--- src/rtl/crack_pkg.sv ---
// Shared types and constants for the ciphertext loader and its key-search handshake.
package crack_pkg;

  localparam int KEY_W    = 24;
  localparam int ADDR_W   = 8;
  localparam int LEN_ADDR = 0;

  typedef enum logic [2:0] {
    IDLE,
    LOAD,
    START,
    RUN,
    DONE
  } ld_state_t;

endpackage

--- src/rtl/ct_loader_ld_counter.sv ---
// Payload write pointer: loads 1 when the length byte is accepted, steps once per
// payload byte, and flags the final byte (wptr == L) so it never wraps past the length.
module ld_counter #(
  parameter int W = 8
) (
  input  logic         clk,
  input  logic         rst_n,
  input  logic         i_load,
  input  logic         i_inc,
  input  logic [W-1:0] i_len,
  output logic [W-1:0] o_wptr,
  output logic         o_last
);

  logic [W-1:0] r_wptr;
  logic [W-1:0] r_len;

  // NOTE: sequential state uses non-blocking (<=) so every register samples pre-edge values.
  always_ff @(posedge clk or negedge rst_n) begin
    if (!rst_n) begin
      r_wptr <= '0;
      r_len  <= '0;
    end else if (i_load) begin
      r_wptr <= W'(1);
      r_len  <= i_len;
    end else if (i_inc && !o_last) begin
      r_wptr <= r_wptr + W'(1);
    end
  end

  assign o_wptr = r_wptr;
  assign o_last = (r_wptr == r_len);

endmodule

--- src/rtl/ct_loader.sv ---
// Loads a length-prefixed ciphertext stream into memory, then hands the memory port
// to the crack engine, pulses its start and latches the reported key.
module ct_loader
  import crack_pkg::*;
#(
  parameter int ADDR_W = crack_pkg::ADDR_W,
  parameter int KEY_W  = crack_pkg::KEY_W
) (
  input  logic              clk,
  input  logic              rst_n,
  input  logic              in_valid,
  input  logic [7:0]        in_data,
  output logic              in_ready,
  output logic [ADDR_W-1:0] ct_addr,
  output logic [7:0]        ct_wrdata,
  output logic              ct_wren,
  input  logic [ADDR_W-1:0] crack_ct_addr,
  output logic              crack_en,
  input  logic              crack_rdy,
  input  logic [KEY_W-1:0]  crack_key,
  input  logic              crack_key_valid,
  output logic [KEY_W-1:0]  key_out,
  output logic              key_found,
  output logic              done
);

  ld_state_t         r_state;
  logic              r_seen_low;
  logic [KEY_W-1:0]  r_key;
  logic              r_key_found;
  logic              r_done;

  logic              w_loading;
  logic              w_accept;
  logic [ADDR_W-1:0] w_wptr;
  logic              w_last;

  assign w_loading = (r_state == IDLE) || (r_state == LOAD);
  assign w_accept  = in_valid && w_loading;

  ld_counter #(.W(ADDR_W)) u_ld_counter (
    .clk    (clk),
    .rst_n  (rst_n),
    .i_load ((r_state == IDLE) && w_accept),
    .i_inc  ((r_state == LOAD) && w_accept),
    .i_len  (ADDR_W'(in_data)),
    .o_wptr (w_wptr),
    .o_last (w_last)
  );

  always_ff @(posedge clk or negedge rst_n) begin
    if (!rst_n) begin
      r_state     <= IDLE;
      r_seen_low  <= 1'b0;
      r_key       <= '0;
      r_key_found <= 1'b0;
      r_done      <= 1'b0;
    end else begin
      case (r_state)
        IDLE:  if (w_accept) r_state <= (in_data == 8'd0) ? START : LOAD;
        LOAD:  if (w_accept && w_last) r_state <= START;
        START: if (crack_rdy) begin
          r_state    <= RUN;
          r_seen_low <= 1'b0;
        end
        // The search is finished only after crack_rdy drops and comes back up.
        RUN: begin
          if (!crack_rdy) begin
            r_seen_low <= 1'b1;
          end else if (r_seen_low) begin
            r_key       <= crack_key;
            r_key_found <= crack_key_valid;
            r_done      <= 1'b1;
            r_state     <= DONE;
          end
        end
        DONE:    r_state <= DONE;
        default: r_state <= IDLE;
      endcase
    end
  end

  assign in_ready  = w_loading;
  assign ct_wren   = w_accept;
  assign ct_wrdata = w_accept ? in_data : 8'd0;
  assign crack_en  = (r_state == START) && crack_rdy;

  always_comb begin
    ct_addr = crack_ct_addr;
    if (r_state == IDLE)      ct_addr = ADDR_W'(LEN_ADDR);
    else if (r_state == LOAD) ct_addr = w_wptr;
  end

  assign key_out   = r_key;
  assign key_found = r_key_found;
  assign done      = r_done;

endmodule

--- config.mk ---
export PLATFORM = asap7
export DESIGN_NAME = ct_loader
export DESIGN_NICKNAME = d
export VERILOG_FILES = /design/src/rtl/crack_pkg.sv /design/src/rtl/ct_loader_ld_counter.sv /design/src/rtl/ct_loader.sv
export SDC_FILE = /design/constraint.sdc
export NUM_CORES = 1
export LEC_CHECK = 0
export BUFFER_PORTS_ARGS = -buffer_cell BUFx2_ASAP7_75t_R
export CELL_PAD_IN_SITES_DETAIL_PLACEMENT = 1
export CELL_PAD_IN_SITES_GLOBAL_PLACEMENT = 1
export CORE_MARGIN = 2
export CORE_UTILIZATION = 40
export CORNER = WC
export DETAILED_ROUTE_END_ITERATION = 16
export PLACE_DENSITY = 0.8
export REMOVE_ABC_BUFFERS = 1
export SLEW_MARGIN = 20
export SYNTH_ARGS = -nofsm -noshare
export SYNTH_HDL_FRONTEND = slang
export SYNTH_SLANG_ARGS = --single-unit
export TNS_END_PERCENT = 10
--- constraint.sdc ---
# times in ps, capacitances in fF
create_clock -name clk -period 575 [get_ports clk]
set_clock_uncertainty 15 [all_clocks]
set_input_delay 86.25 -clock clk [delete_from_list [all_inputs] [get_ports clk]]
set_output_delay 86.25 -clock clk [all_outputs]
set_load 1 [all_outputs]
==> results.tsv, run 1 <==
metric	value	unit
status	finished clean	
Syn Std Cell Area	36.20	um2
max_cap viols	0	
VDD IR max	2144	uV
synthesis-to-layout area growth	31.01	%
critical path class	register to output port	
sequential area share after synthesis	0.4817	
Slew Limit Fails	0	
CTS tree	done	
WL final	923	um
H-Tree Depth	2	
clk buf depth	2	
Worst setup SP type	register	
reg2reg start	r_state[1]$_DFFE_PN0P_	
final core utilization	0.5467	
Max Clk Rate	1848	MHz
Worst R2R End	u_ld_counter.o_wptr[7]$_DFFE_PN0P_	
Pwr Density	7582	nW/um2
Cells after Synth	259	
Die Span Y	13.51	um
# IOs	90	
layout net count	444	
hold_sp	in_data[2]	
gr usage total	0.06075	
Final Hold Vio Count	0	
Sequential Area	17.44	um2
Filler Cells Inserted	671	
Synth cell types	29	
CTS buffer count	5	
LEAKAGE	0.4737	uW
hold depth	2	
Die ar.	182.6	um2
depth of the worst register-to-register path	8	
Avg Cell Area, Syn	0.1398	um2
routability-driven placement congestion ratio	0.5583	
Slew @ Worst Pin	133.3	ps
r2r setup slk	95	ps
row count	34	
DP HPWL	740.2	um
worst hold endpoint	u_ld_counter.r_len[2]$_DFFE_PN0P_	
Worst-Skew Late Latency	84	ps
commonest cells after routing, fill and taps aside	BUFx2 (103), DFFASRHQNx1 (46), TIEHIx1 (46)	
synthesis warning total	1	
period utilisation layout	0.9412	
postcts setup bufs	0	
pin count of the biggest net entering global routing	38	
Pre-antenna DRT Iters	3	
# diodes	0	
drt first-iter violations	67	
vias in the first global route	2778	
Required @ worst endpoint	474	ps
Buffers on Ports	89	
Die X	13.51	um
DR WL/cell	1.972	um
register bit count reported by yosys	46	
Vias per Instance	5.968	
starting density of the core	0.4173	
# clock sinks	46	
Multi-input gate area	15.95	um2
final setup fails	0	
core area	86.75	um2
CP Capture Type	output port	
most common cell after layout, fill and taps aside	BUFx2	
total global routing overflow	0	
Root Buffer	BUFx2	
unrepaired setup endpoints after global routing	false	
first-pass GRT wire length	1425	um
Hold Path Class	primary input to register	
final setup TNS	0	ps
total number of vias	2793	
final worst path period need	541.2	ps
worst path arrival time	440	ps
crit path max fanout	18	
post-route ant nets	0	
worst relative slew slack	0.5835	
share of cells above drive strength 1	0.4200	
DRC Markers	0	
Clock Pin Slew Worst Setup and Hold Paths	65	ps
registers in the layout, summed over array words and instances (netlist names):
| signal | count |
|---|---|
| r_state | 3 |
| done | 1 |
| u_ld_counter.o_wptr | 8 |
| u_ld_counter.r_len | 8 |
| key_out | 24 |
| key_found | 1 |
| r_seen_low | 1 |
worst max-delay path, stage by stage, from the launching register on:
cell	delay [ps]
DFFASRHQNx1	136
NAND2x2	59
INVx4	22
NAND2x2	32
INVx4	36
AND2x2	41
BUFx2	30
stage by stage:
step | area, um2 | cells | setup slack, ps | total power, uW | hold slack [ps]
floorplan | 37.28 | 293 | 9.821 | 264.3 | 43.00
global placement | 46.12 | 455 | 120.4 | 320.9 | 74.23
detailed placement | 46.12 | 455 | 107.1 | 324.2 | 73.98
CTS | 46.86 | 463 | 31.62 | 362.8 | 6.545
global route | 47.43 | 468 | 12.18 | 377.0 | 2.735
finish | 47.43 | 468 | 33.82 | 359.6 | 9.702
synth_stat cells, drive strengths merged:
cell type	count	area [um2]
DFFASRHQN	46	17.44
AO21	41	3.587
INV	41	1.881
AND2	40	3.499
NOR2	12	1.050
BUF	11	0.8894
NAND2	10	0.9914
AO22	8	1.050
XNOR2	8	1.283
AND4	7	0.7144
OR3	6	0.5249
AND3	5	0.4374
OA21	5	0.5103
OR4	5	0.5103
AND5	3	0.5249
OAI21	3	0.3499
AO32	1	0.1166
AOI21	1	0.1166
OA211	1	0.1166
OA31	1	0.2187
OAI22	1	0.1458
OR2	1	0.08748
OR5	1	0.1166
TIEHI	1	0.04374
final cells by class:
type	instances	share of cell area
Timing Repair Buffer	99	0.1565
Tie cell	46	0.04242
Sequential cell	46	0.3677
Multi-Input combinational cell	160	0.3363
Tap cell	68	0.04181
Inverter	41	0.03966
Clock inverter	1	0.002152
Clock buffer	7	0.01353
cell families after synthesis:
| group | synth area share |
|---|---|
| XOR/XNOR | 0.03544 |
| flip-flops | 0.4817 |
| AND/OR/NAND/NOR | 0.2336 |
| other | 0.001208 |
| AO/OA/AOI/OAI | 0.1716 |
| buffers and inverters | 0.07652 |
per-layer routing:
metal	vias up	routed length (um)	track usage
M6	0	0	0
M4	74	91	0.02796
M3	169	428	0.1161
M5	0	83	0.03556
M7	-	0	0
M1	1079	-	-
M2	1471	320	0.1202
how the worst max path moves through the flow:
stage | from | endpoint | slack [ps]
2_1_floorplan | r_state[0]$_DFFE_PN0P_ | r_state[2]$_DFFE_PN0P_ | 10
3_3_place_gp | r_state[1]$_DFFE_PN0P_ | u_ld_counter.o_wptr[7]$_DFFE_PN0P_ | 120
3_5_place_dp | r_state[1]$_DFFE_PN0P_ | u_ld_counter.o_wptr[7]$_DFFE_PN0P_ | 107
4_1_cts | r_state[1]$_DFFE_PN0P_ | ct_wrdata[1] | 32
5_1_grt | r_state[1]$_DFFE_PN0P_ | ct_wrdata[3] | 12
6_report | r_state[1]$_DFFE_PN0P_ | ct_wrdata[3] | 34
what timing repair did:
action	CTS	global route
gates resized for setup	0	0
hold buffers	0	3
endpoints found under the hold margin	0	10
report_power, final:
group / leakage [uW] / internal, uW / switching, uW
Combinational: 0.359 / 97.2 / 91.2
Sequential: 0.103 / 112 / 19.7
Clock: 0.0117 / 15.0 / 23.9
Total: 0.474 / 224 / 135
No activity file was read; power rests on OpenSTA's default activity.
==> run 2, diff against run 1 <==
- PLACE_DENSITY: 0.8 -> unset
- PLACE_DENSITY_LB_ADDON: unset -> 0.12
==> results.tsv, run 2 (synthesis results as in run 1) <==
metric	value	unit	change
status	finished clean		
synthesis-to-layout area growth	29.08	%	
# clock sinks	46		unchanged
depth of the worst register-to-register path	8		unchanged
worst path arrival time	444	ps	+4 ps
postcts setup bufs	0		unchanged
Crit. Startpoint	r_state[1]$_DFFE_PN0P_		
Root Buffer	BUFx2		
DRC Markers	0		unchanged
WL M2	327	um	+2.2%
Final WS setup	29.34	ps	-4.475 ps
H-Tree Depth	2		unchanged
crit path max fanout	18		unchanged
Pre-antenna DRT Iters	3		unchanged
CP Capture Type	output port		
CTS tree	done		
core area	86.75	um2	unchanged
critical path class	register to output port		
Die Span Y	13.51	um	unchanged
Die X	13.51	um	unchanged
first-pass GRT wire length	1449	um	+1.7%
Clock Pin Slew Worst Setup and Hold Paths	69	ps	+4 ps
M3 Wirelength	420	um	-1.9%
Post-Place Cells	455		unchanged
commonest cells after routing, fill and taps aside	BUFx2 (99), DFFASRHQNx1 (46), TIEHIx1 (46)		
Slew Limit Fails	0		unchanged
layout net count	439		-1.1%
r2r setup slk	95	ps	about the same
Hold Path Class	primary input to async pin		
Max Clk Rate	1833	MHz	-0.82%
row count	34		unchanged
M4 WL post-DR	97	um	+6.6%
Worst setup SP type	register		
total number of vias	2770		-0.82%
DP HPWL	735.1	um	-0.69%
routability-driven placement congestion ratio	0.5422		-2.9%
max_cap viols	0		unchanged
Filler Cells Inserted	659		-1.8%
Pwr Density	7569	nW/um2	-0.17%
VDD IR max	2069	uV	-3.5%
period utilisation layout	0.9490		+0.007783
# diodes	0		unchanged
vias in the first global route	2834		+2.0%
post-route ant nets	0		unchanged
Layout Cells excl Fill	463		-1.1%
drt first-iter violations	50		-25%
Buffers on Ports	89		unchanged
max FFs per register	24		unchanged
final worst path period need	545.7	ps	+4.475 ps
final core utilization	0.5387		-0.008068
Vias per Instance	5.983		+0.25%
Setup WS pre-CTS	107.3	ps	+0.1520 ps
share of cells above drive strength 1	0.4127		-0.007342
final setup TNS	0	ps	unchanged
worst relative slew slack	0.4198		-0.1637
Required @ worst endpoint	474	ps	about the same
# IOs	90		unchanged
gr usage total	0.06175		+0.001008
CTS buffer count	5		unchanged
final setup fails	0		unchanged
total global routing overflow	0		unchanged
unrepaired setup endpoints after global routing	false		
Worst-Skew Late Latency	86	ps	+2 ps
CP endpoint	ct_wrdata[3]		
WL final	920	um	-0.33%
Final Hold Vio Count	0		unchanged
clk buf depth	2		unchanged
DR WL/cell	1.987	um	+0.75%
most common cell after layout, fill and taps aside	BUFx2		
Die ar.	182.6	um2	unchanged
Worst R2R End	u_ld_counter.o_wptr[7]$_DFFE_PN0P_		
LEAKAGE	0.4608	uW	-2.7%
pin count of the biggest net entering global routing	27		-29%
starting density of the core	0.4173		unchanged
# resized after CTS	0		unchanged
reg2reg start	r_state[1]$_DFFE_PN0P_		
hold-fix buffer count after cts	0		unchanged
Slew @ Worst Pin	185.7	ps	+52.39 ps
[run 2: per-layer routing]
layer | track usage | share of wire | up-vias
M7 | 0 | 0 | -
M6 | 0 | 0 | 0
M5 | 0.02885 | 0.080 | 0
M4 | 0.03277 | 0.11 | 72
M3 | 0.1194 | 0.46 | 150
M2 | 0.1229 | 0.36 | 1479
M1 | - | - | 1069
[run 2: per-stage QoR]
step / area [um2] / hold WS (ps) / total power, uW
6_report: 46.73 / 6.324 / 353.7
5_1_grt: 46.73 / 0.3554 / 371.4
4_1_cts: 46.73 / 5.985 / 357.6
2_1_floorplan: 37.28 / 43.00 / 264.3
3_5_place_dp: 46.13 / 75.25 / 324.0
3_3_place_gp: 46.13 / 73.20 / 321.6
[run 2: area by class of cell]
type / count / area, um2 / share of cell area
Sequential cell: 46 / 17.44 / 0.3732
Multi-Input combinational cell: 160 / 15.95 / 0.3413
Timing Repair Buffer: 94 / 6.867 / 0.1470
Tie cell: 46 / 2.012 / 0.04306
Tap cell: 68 / 1.983 / 0.04243
Inverter: 41 / 1.881 / 0.04025
Clock buffer: 6 / 0.4374 / 0.009360
Clock inverter: 2 / 0.1604 / 0.003432
[run 2: worst min-delay path by stage]
stage                                 from                           endpoint  slack [ps]
CTS                             in_data[7]  u_ld_counter.r_len[7]$_DFFE_PN0P_           6
detailed placement  r_seen_low$_DFFE_PN0P_             r_seen_low$_DFFE_PN0P_          75
finish                               rst_n             key_out[7]$_DFFE_PN0P_           6
floorplan                            rst_n                   done$_DFFE_PN0P_          43
global route                    in_data[7]  u_ld_counter.r_len[7]$_DFFE_PN0P_         0.4
global placement    r_seen_low$_DFFE_PN0P_             r_seen_low$_DFFE_PN0P_          73
[run 2: report_power, final]
| group | total [uW] | internal, uW | switching [uW] |
|---|---|---|---|
| clock | 34.2 | 9.72 | 24.5 |
| combinational | 188 | 96.6 | 90.9 |
| sequential | 132 | 112 | 19.4 |
| total | 354 | 218 | 135 |
[run 2: critical path: stages (launching register included)]
cell and delay (ps):
DFFASRHQNx1 137, NAND2x2 61, INVx4 23, NAND2x2 31, INVx4 34, AND2x2 40, BUFx2 31
